`src/rtl/key_conditioner.sv`:
```
// Four-key push-button conditioner: synchronize, debounce, press/release edges, auto-repeat or long-press.
// Note: the release pulse port is named rel because release is a reserved word.
module key_conditioner #(
  parameter int         DEBOUNCE_CYC = 1000000,
  parameter int         HOLD_CYC     = 25000000,
  parameter int         REPEAT_CYC   = 5000000,
  parameter logic [3:0] REPEAT_MASK  = 4'b0011
) (
  input  logic       clk,
  input  logic       reset,
  input  logic [3:0] key_n,
  output logic [3:0] level,
  output logic [3:0] press,
  output logic [3:0] rel,
  output logic [3:0] rpt,
  output logic [3:0] long
);

  localparam int DW = $clog2(DEBOUNCE_CYC + 1);
  localparam int HW = $clog2(HOLD_CYC + 1);
  localparam int RW = $clog2(REPEAT_CYC + 1);

  localparam logic [DW-1:0] DB_LAST   = DW'(DEBOUNCE_CYC - 1);
  localparam logic [HW-1:0] HOLD_LAST = HW'(HOLD_CYC - 1);
  localparam logic [RW-1:0] REP_LAST  = RW'(REPEAT_CYC - 1);

  localparam logic [1:0] IDLE   = 2'd0;
  localparam logic [1:0] HOLD   = 2'd1;
  localparam logic [1:0] REPEAT = 2'd2;
  localparam logic [1:0] HELD   = 2'd3;

  logic [3:0]    sync1, sync2;
  logic [DW-1:0] db_cnt   [4];
  logic [HW-1:0] hold_cnt [4];
  logic [RW-1:0] rep_cnt  [4];
  logic [1:0]    state    [4];
  logic [3:0]    db_hit, rise, fall;

  // db_hit marks the cycle the debounce counter would reach DEBOUNCE_CYC.
  always_comb begin
    db_hit = '0;
    rise   = '0;
    fall   = '0;
    for (int i = 0; i < 4; i++) begin
      db_hit[i] = ((~sync2[i]) != level[i]) && (db_cnt[i] == DB_LAST);
      rise[i]   = db_hit[i] && !level[i];
      fall[i]   = db_hit[i] && level[i];
    end
  end

  always_ff @(posedge clk or posedge reset) begin
    if (reset) begin
      sync1 <= '1;
      sync2 <= '1;
      level <= '0;
      press <= '0;
      rel   <= '0;
      rpt   <= '0;
      long  <= '0;
      for (int i = 0; i < 4; i++) begin
        db_cnt[i]   <= '0;
        hold_cnt[i] <= '0;
        rep_cnt[i]  <= '0;
        state[i]    <= IDLE;
      end
    end else begin
      sync1 <= key_n;
      sync2 <= sync1;
      for (int i = 0; i < 4; i++) begin
        press[i] <= rise[i];
        rel[i]   <= fall[i];
        rpt[i]   <= 1'b0;
        long[i]  <= 1'b0;

        if (db_hit[i]) begin
          level[i]  <= ~level[i];
          db_cnt[i] <= '0;
        end else if ((~sync2[i]) != level[i]) begin
          db_cnt[i] <= db_cnt[i] + 1'b1;
        end else begin
          db_cnt[i] <= '0;
        end

        // A falling level overrides any hold/repeat threshold landing on the same cycle.
        if (fall[i]) begin
          state[i] <= IDLE;
        end else begin
          case (state[i])
            IDLE: begin
              if (rise[i]) begin
                state[i]    <= HOLD;
                hold_cnt[i] <= '0;
              end
            end
            HOLD: begin
              if (hold_cnt[i] == HOLD_LAST) begin
                hold_cnt[i] <= '0;
                rep_cnt[i]  <= '0;
                if (REPEAT_MASK[i]) begin
                  state[i] <= REPEAT;
                  rpt[i]   <= 1'b1;
                end else begin
                  state[i] <= HELD;
                  long[i]  <= 1'b1;
                end
              end else begin
                hold_cnt[i] <= hold_cnt[i] + 1'b1;
              end
            end
            REPEAT: begin
              if (rep_cnt[i] == REP_LAST) begin
                rep_cnt[i] <= '0;
                rpt[i]     <= 1'b1;
              end else begin
                rep_cnt[i] <= rep_cnt[i] + 1'b1;
              end
            end
            default: state[i] <= HELD;
          endcase
        end
      end
    end
  end

endmodule

```
`config.mk`:
```
export PLATFORM = asap7
export DESIGN_NAME = key_conditioner
export DESIGN_NICKNAME = d
export VERILOG_FILES = /design/src/rtl/key_conditioner.sv
export SDC_FILE = /design/constraint.sdc
export NUM_CORES = 1
export LEC_CHECK = 0
export ABC_AREA = 1
export BUFFER_PORTS_ARGS = -buffer_cell BUFx4_ASAP7_75t_R
export CORE_UTILIZATION = 30
export CORNER = BC
export DETAILED_ROUTE_END_ITERATION = 8
export HOLD_SLACK_MARGIN = 10.0
export REMOVE_ABC_BUFFERS = 1
export SYNTH_ARGS = -nofsm -noshare
export SYNTH_HDL_FRONTEND = slang
export SYNTH_SLANG_ARGS = --single-unit
export TNS_END_PERCENT = 1
```
`constraint.sdc`:
```
# times in ps, capacitances in fF
create_clock -name clk -period 2240 [get_ports clk]
set_clock_uncertainty 10 [all_clocks]
set_input_delay 224 -clock clk [delete_from_list [all_inputs] [get_ports clk]]
set_output_delay 224 -clock clk [all_outputs]
set_load 1 [all_outputs]
```
==> impl_metrics.ini, run 1 <==
[critical_path]
reg2reg_depth = 9
path_max_fanout = 20
worstPathArrival_ps = 492
rr_startpoint = level[2]$_DFFE_PP0P_
required_ps = 2290
cp-start-kind = flip-flop
path_delay_family = buffers and inverters
crit_start = level[2]$_DFFE_PP0P_
crit_chain = XOR2x1, INVx4, NAND2x2, NOR2x2, NAND2x2, OAI21x1, INVx1, NAND2x1, OAI21x1
path_buf_inv = 2
crit_path_max_incr_delay_ps = 118
r2r_end = rep_cnt[36]$_DFFE_PP0P_
critical_path_class = flip-flop to flip-flop
r2r_slack_ps = 1798
slowest_stage = INVx1
end_kind = flip-flop

[global_routing]
overflow = 0
grt_pass1_vias = 19400
grt_max_degree = 93
track_usage = 0.0543
grt_pass1_wl_mm = 9.40

[synthesis]
yosysWarnings = 1
syn-cell-area_um2 = 336
synth_async_sr_flop_share = 1.00
postSynthAreaPerCell_um2 = 0.127
netlist_instances = 2653
yosysSeqAreaShare = 0.345
ys_ff_latch = 306
synthFlopType = DFFASRHQNx1
yosysUniqueCellTypes = 37

[timing]
max_freq_ghz = 2.26
slew_viol_final = 0
hold_viol = 0
grt_setup_unrepaired = false
final.setup.worst_slack_ps = 1798
period_share = 0.197
setup_viol = 0
fin_tns_setup_ps = 0
slew_headroom = 0.277
worst_pin_slew_ps = 231
min_period_ps = 442

[finish]
layout_common_cells = NAND2x1, NOR2x1, INVx1
fillers = 5394
final_nets = 2932
area_delta_synth_final_pct = 8.03
drive_above_1_share = 0.132
layout_commonest_cell = NAND2x1
diodes = 0

[pwr]
powerDensity_mw_per_mm2 = 832
leakage_uw = 0.177
ir_drop_mv = 0.570

[cts]
cts_tree = built
cts_hold_buffers = 0
clock_sinks = 306
clk_pin_slew_ps = 14
cts_resized = 0
cts_max_level = 1
clk_latency_ps = 73
cts.path.max_buffers = 3
cts_setup_buffers = 0
root_buffer = BUFx8
cts_buffers = 20

[placed_design]
io_buffers = 23
place_ws_ps = 1786
place.gp.congestion = 0.545
dp_hpwl_mm = 4.09

[min_path]
worstHoldEndpoint = sync2[0]$_DFF_PP1_
min-delay-start = sync1[0]$_DFF_PP1_
hold_path_depth = 1
hold_class = flip-flop to flip-flop

[route]
firstDrtPassIters = 4
via_count = 21000
drtIter0Drc = 355
ant_nets = 0
wl_per_cell_um = 1.76
drc = 0
routed_wl_mm = 5.71
via_per_inst = 6.48

[die]
ioPinCount = 26
rows = 123
chipWidth_um = 35.5
die_y_um = 35.5
initial_core_util = 0.303
dieArea_mm2 = 0.00126
core_region_area_mm2 = 0.00111

[status]
status = finished, final reports clean

[flow_run]
max_cap_violations = 0
## metal layers
metal,routed length (um),GRT usage
M2,2610,0.140
M7,0,0
M4,231,0.00729
M5,101,0.00782
M3,2770,0.109
M6,0,0
## state kept, by name (all words and copies together) (netlist names)
register  cells
hold_cnt    100
rep_cnt      92
db_cnt       80
state         8
level         4
press         4
rel           4
rpt           4
sync1         4
sync2         4
long          2
## Yosys cell counts, types with 31 or more instances
cell type    count  area [um2]
AND2x2         110        9.62
BUFx2           68        4.96
OR4x1           31        3.16
INVx1          347        15.2
NOR3x1          43        6.90
NAND3x1        101        16.2
DFFASRHQNx1    306         116
AOI21x1         59        6.88
OA21x2          48        4.90
AND3x1          99        8.66
XOR2x2          98        15.7
NAND2x1        556        48.6
NOR2x1         403        35.3
OAI21x1        225        26.2
AO21x1          35        3.06
## metrics by stage
step	hold WS, ps	instance area, um2	total power, uW	std cells	util
2_1_floorplan	20.8	343	129	2878	-
3_3_place_gp	21.8	355	131	3212	0.320
3_5_place_dp	21.4	355	131	3212	0.320
4_1_cts	17.8	363	307	3248	0.327
5_1_grt	19.8	363	314	3248	0.327
6_report	16.5	363	302	3248	0.327
## power breakdown
group / switching, uW / internal, uW
clock: 80.9 / 93.1
combinational: 11.3 / 2.07
sequential: 0.763 / 114
total: 93.0 / 209
## area by class of cell
class	instances	area [um2]	area share
inverter	351	15.5	0.0426
multi-input combinational	1913	198	0.546
timing repair buffer	26	2.73	0.00750
sequential	306	116	0.319
clock buffer	27	7.26	0.0200
tie	308	13.5	0.0371
clock inverter	9	1.01	0.00277
tap	308	8.98	0.0247
## worst max path at each step
stage / end / cells past startpoint / slack (ps)
2_1_floorplan: sync1[0]$_DFF_PP1_ / 1 / 1208
5_1_grt: rep_cnt[38]$_DFFE_PP0P_ / 9 / 1778
4_1_cts: level[2] / 2 / 1789
3_3_place_gp: rep_cnt[16]$_DFFE_PP0P_ / 4 / 1774
6_report: rep_cnt[36]$_DFFE_PP0P_ / 9 / 1798
3_5_place_dp: rep_cnt[16]$_DFFE_PP0P_ / 4 / 1786
## worst reg2reg max path: stages, from the launching register on
cell,delay (ps)
DFFASRHQNx1,74
XOR2x1,37
INVx4,22
NAND2x2,10
NOR2x2,10
NAND2x2,16
OAI21x1,84
INVx1,119
NAND2x1,38
OAI21x1,12
## cell families after synthesis
logic type,share of synthesized area
other cells,0.000260
compound gates,0.125
simple gates,0.410
buf+inv,0.0649
flops,0.345
xor+xnor,0.0549
Power figures use the tool's default switching activity.
==> inputs of run 2 (changes only) <==
==> constraint.sdc (replaced) <==
# times in ps, capacitances in fF
create_clock -name clk -period 360 [get_ports clk]
set_clock_uncertainty 10 [all_clocks]
set_input_delay 36 -clock clk [delete_from_list [all_inputs] [get_ports clk]]
set_output_delay 36 -clock clk [all_outputs]
set_load 1 [all_outputs]
==> run 2 against run 1 <==
Wire length is 2.7% higher. Hold slack improved by 0.36 ps. Non-clock buffer count up 53. Register-to-register slack worse by 1700 ps. Power rose to 6.3 times the previous value.
==> impl_metrics.ini, run 2 (synthesized netlist as in run 1, its figures left out) <==
[route]
routed_wl_mm = 5.87
drc = 0
ant_nets = 0
via_count = 21300
wl_per_cell_um = 1.78
via_per_inst = 6.46
drtIter0Drc = 377
firstDrtPassIters = 6

[flow_run]
max_cap_violations = 0

[die]
die_y_um = 35.5
initial_core_util = 0.303
dieArea_mm2 = 0.00126
core_region_area_mm2 = 0.00111
ioPinCount = 26
chipWidth_um = 35.5
rows = 123

[finish]
final_nets = 2985
drive_above_1_share = 0.147
fillers = 5458
layout_common_cells = NAND2x1, NOR2x1, INVx1
fin_area_um2 = 368
area_delta_synth_final_pct = 9.34
final_util = 0.331
diodes = 0
layout_commonest_cell = NAND2x1
regMostFlops = hold_cnt
largest_reg_flops = 100
largestRegisters = hold_cnt x100, rep_cnt x92, db_cnt x80

[cts]
clock_sinks = 306
cts_resized = 0
clk_latency_ps = 71
cts.path.max_buffers = 3
cts_max_level = 1
clk_pin_slew_ps = 14
root_buffer = BUFx8
cts_buffers = 20
cts_tree = built

[pwr]
comb_power_share = 0.051
power_frac_seq = 0.378
p_int_uw = 1340
leakage_uw = 0.182
power.switching_uw = 553
ir_drop_mv = 3.38
swShare = 0.292
powerDensity_mw_per_mm2 = 5140
clkPwrFrac = 0.571

[global_routing]
grt_max_degree = 76
grt_pass1_wl_mm = 9.78
grt_pass1_vias = 20000
track_usage = 0.0565
overflow = 0

[min_path]
min-delay-start = key_n[3]
worstHoldEndpoint = sync1[3]$_DFF_PP1_
hold_class = input port to flip-flop
hold_path_depth = 6

[critical_path]
rr_startpoint = sync2[2]$_DFF_PP1_
end_kind = flip-flop
r2r_end = hold_cnt[40]$_DFFE_PP0P_
worstPathArrival_ps = 360
path_max_fanout = 17
required_ps = 414
critical_path_class = flip-flop to flip-flop
r2r_slack_ps = 54
reg2reg_depth = 10
cp-start-kind = flip-flop

[timing]
final.setup.worst_slack_ps = 53.6
worst_pin_slew_ps = 182
period_share = 0.851
hold_viol = 0
min_period_ps = 306
max_freq_ghz = 3.26
slew_headroom = 0.430
setup_viol = 0
slew_viol_final = 0
grt_setup_unrepaired = false
fin_tns_setup_ps = 0
holdWs_ps = 16.8

[placed_design]
placed_area_um2 = 358
place.gp.congestion = 0.544
place_ws_ps = 57.9
io_buffers = 23
dp_hpwl_mm = 4.24

[status]
status = finished, final reports clean
run 2: cell count changes in the layout (fill, tap and decap cells not counted), sizes merged:
cell	delta
BUF	+57
INV	-7
CKINVDC	-1
run 2: metrics by stage:
stage | cells | power (uW)
finish | 3297 | 1890
global route | 3297 | 1960
CTS | 3297 | 1920
detailed placement | 3239 | 821
global placement | 3239 | 821
floorplan | 2878 | 804
run 2: layout make-up:
class | count | area (um2) | share of cell area
Multi-Input combinational cell | 1913 | 198 | 0.540
Clock inverter | 1 | 0.102 | 0.000278
Sequential cell | 306 | 116 | 0.315
Inverter | 351 | 15.5 | 0.0421
Clock buffer | 31 | 7.86 | 0.0214
Tie cell | 308 | 13.5 | 0.0366
Timing Repair Buffer | 79 | 7.45 | 0.0203
Tap cell | 308 | 8.98 | 0.0244
run 2: what timing repair did:
item	in CTS	in global routing
hold buffers	26	0
endpoints found under the hold margin	37	0
setup buffers	0	0
run 2: worst max-delay path, stage by stage, from the launching register on:
cell and delay (ps):
DFFASRHQNx1 52, XOR2x1 31, INVx4 20, NAND2x2 16, NOR2x2 10, NAND2x2 19, NAND2x2 19, NAND2x2 28
NOR2x2 51, NAND2x1 27, NAND2x1 8
run 2: worst max path at each step:
stage	startpoint	end	slack, ps	cells past startpoint
after detailed placement	sync2[2]$_DFF_PP1_	hold_cnt[40]$_DFFE_PP0P_	58	10
after CTS	sync2[2]$_DFF_PP1_	hold_cnt[40]$_DFFE_PP0P_	53	10
after global routing	sync2[2]$_DFF_PP1_	hold_cnt[40]$_DFFE_PP0P_	40	10
final	sync2[2]$_DFF_PP1_	hold_cnt[40]$_DFFE_PP0P_	54	10
after global placement	sync2[2]$_DFF_PP1_	hold_cnt[40]$_DFFE_PP0P_	60	10
after floorplan	reset	sync1[0]$_DFF_PP1_	-484	1
run 2: layer usage:
layer / part of all wire / global-route usage / vias up / wire (um)
M1: - / - / 8625 / -
M2: 0.45 / 0.144 / 12100 / 2630
M3: 0.49 / 0.116 / 484 / 2900
M4: 0.043 / 0.00735 / 46 / 254
M5: 0.014 / 0.00637 / 0 / 80
M6: 0 / 0 / 0 / 0
M7: 0 / 0 / - / 0
run 2: power groups by stage:
stage	logic, uW	clock network, uW	registers, uW
CTS	96.1	1110	715
floorplan	71.4	0	732
finish	95.9	1080	714
detailed placement	89.5	0	732
global placement	89.4	0	732
global route	104	1140	714
==> inputs of run 3 (changes only) <==
--- a/config.mk
+++ b/config.mk
@@ -7,10 +7,11 @@
 export LEC_CHECK = 0
 export ABC_AREA = 1
 export BUFFER_PORTS_ARGS = -buffer_cell BUFx4_ASAP7_75t_R
-export CORE_UTILIZATION = 30
+export CORE_UTILIZATION = 58
 export CORNER = BC
 export DETAILED_ROUTE_END_ITERATION = 8
 export HOLD_SLACK_MARGIN = 10.0
+export PLACE_DENSITY = 0.79
 export REMOVE_ABC_BUFFERS = 1
 export SYNTH_ARGS = -nofsm -noshare
 export SYNTH_HDL_FRONTEND = slang
==> run 3 against run 2 <==
Fmax up 0.11%. Non-clock buffer count decreased by 4. Sequential power is essentially flat. Flip-flop and latch count stayed put. Hold slack got worse by 4.6 ps. Worst setup slack better by 0.33 ps. Critical path depth did not move. Wire length is 2.8% lower. Clock power shrank 6%.
==> impl_metrics.ini, run 3 (synthesized netlist as in run 1, its figures left out) <==
[route]
via_per_inst = 6.90
wl_per_cell_um = 1.80
ant_nets = 0
via_count = 21800
firstDrtPassIters = 4
routed_wl_mm = 5.70
drc = 0
drtIter0Drc = 419

[finish]
seq_area_um2 = 116
final_nets = 2980
diodes = 0
layout_commonest_cell = NAND2x1
layout_common_cells = NAND2x1, NOR2x1, INVx1
fillers = 2954
area_delta_synth_final_pct = 7.91
regMostFlops = hold_cnt
drive_above_1_share = 0.146
instances_no_fill = 3162
largest_reg_flops = 100
largestRegisters = hold_cnt x100, rep_cnt x92, db_cnt x80
fin_area_um2 = 363
multi_input_area_um2 = 198

[timing]
worst_pin_slew_ps = 207
setup_viol = 0
min_period_ps = 306
final.setup.worst_slack_ps = 54.0
slew_headroom = 0.352
period_share = 0.850
hold_viol = 0
holdWs_ps = 12.3
grt_setup_unrepaired = false
max_freq_ghz = 3.27
slew_viol_final = 0

[critical_path]
required_ps = 411
cp-start-kind = flip-flop
critical_path_class = flip-flop to flip-flop
worstPathArrival_ps = 357
crit_path_max_incr_delay_ps = 51
path_buf_inv = 1
path_max_fanout = 17
crit_chain = XOR2x1, INVx4, NAND2x2, NOR2x2, NAND2x2, NAND2x2, NAND2x2, NOR2x2, NAND2x1, NAND2x1
critPathMostFrequentCell = NAND2x2
slowest_stage = NOR2x2
path_delay_family = simple AND/OR/NAND/NOR gates
end_kind = flip-flop

[die]
die_y_um = 26.1
core_region_area_um2 = 571
ioPinCount = 26
chipWidth_um = 26.1
initial_core_util = 0.589
rows = 88
dieArea_um2 = 680

[cts]
clk_latency_ps = 68
cts_max_level = 1
clk_pin_slew_ps = 13
cts.path.max_buffers = 3
cts_buffers = 19
root_buffer = BUFx8
clock_sinks = 306
cts_resized = 0
cts_tree = built

[placed_design]
dp.cells = 3107
dp_hpwl_mm = 4.23
place.gp.congestion = 0.566
place_ws_ps = 57.4
placed_area_um2 = 354
io_buffers = 23

[global_routing]
grt_pass1_wl_mm = 9.66
overflow = 0
grt_pass1_vias = 21100
grt_max_degree = 58
track_usage = 0.103

[status]
status = finished, final reports clean

[flow_run]
max_cap_violations = 0

[pwr]
powerDensity_mw_per_mm2 = 5040
p_total_uw = 1830
ir_drop_mv = 3.56
leakage_uw = 0.180

[min_path]
hold_class = input port to asynchronous set/reset pin
==> run 3: cell count changes in the layout (fill, tap and decap cells not counted) <==
cell          previous run  this run
BUFx24                   1         0
INVx5                    1         2
INVx4                    1         3
BUFx2                   29        26
BUFx3                   25        26
BUFx8                    8         6
BUFx16f                 18        16
CKINVDCx5p33             0         1
==> run 3: metal layers <==
| metal | part of all wire | track usage | vias up | wire length (um) |
|---|---|---|---|---|
| M2 | 0.38 | 0.246 | 12300 | 2180 |
| M3 | 0.54 | 0.228 | 857 | 3070 |
| M4 | 0.063 | 0.0112 | 55 | 358 |
| M6 | 0 | 0 | 0 | 0 |
| M7 | 0 | 0 | - | 0 |
| M5 | 0.016 | 0.0121 | 0 | 93 |
| M1 | - | - | 8617 | - |
==> run 3: where the power goes <==
| part | switching, uW | internal [uW] | total [uW] |
|---|---|---|---|
| Sequential | 4.79 | 709 | 714 |
| Clock | 479 | 542 | 1020 |
| Combinational | 74.2 | 19.7 | 94.0 |
| Total | 558 | 1270 | 1830 |
==> run 3: stage by stage <==
step | util | setup TNS [ps]
global route | 0.636 | 0
floorplan | - | -87668
detailed placement | 0.620 | 0
CTS | 0.636 | 0
finish | 0.636 | 0
global placement | 0.620 | 0
==> run 3: final timing paths <==
path / from / endpoint / slack [ps] / cells past startpoint
worst max-delay path: sync2[2]$_DFF_PP1_ / hold_cnt[40]$_DFFE_PP0P_ / 54 / 10
worst min-delay path: reset / hold_cnt[68]$_DFFE_PP0P_ / 12 / 4
worst max register to register: sync2[2]$_DFF_PP1_ / hold_cnt[40]$_DFFE_PP0P_ / 54 / 10
worst min register to register: sync1[1]$_DFF_PP1_ / sync2[1]$_DFF_PP1_ / 14 / 1
max in group asynchronous: reset / db_cnt[8]$_DFF_PP0_ / 211 / 5
min in group clk: sync1[1]$_DFF_PP1_ / sync2[1]$_DFF_PP1_ / 14 / 1
==> run 3: area by class of cell <==
cell class	count	share of cell area
clock inverter	5	0.00193
inverter	351	0.0427
clock buffer	28	0.0191
tap	176	0.0141
timing repair buffer	75	0.0188
multi-input combinational	1913	0.547
tie	308	0.0371
sequential	306	0.320
==> run 3: tightest hold or removal path: cells and delay by family <==
| family | cells | cell delay [ps] |
|---|---|---|
| buffers and inverters | 4 | 76 |
==> run 3: what timing repair did <==
item	4_1_cts	5_1_grt
setup buffers	0	0
endpoints found under the hold margin	43	0
hold buffers	22	0
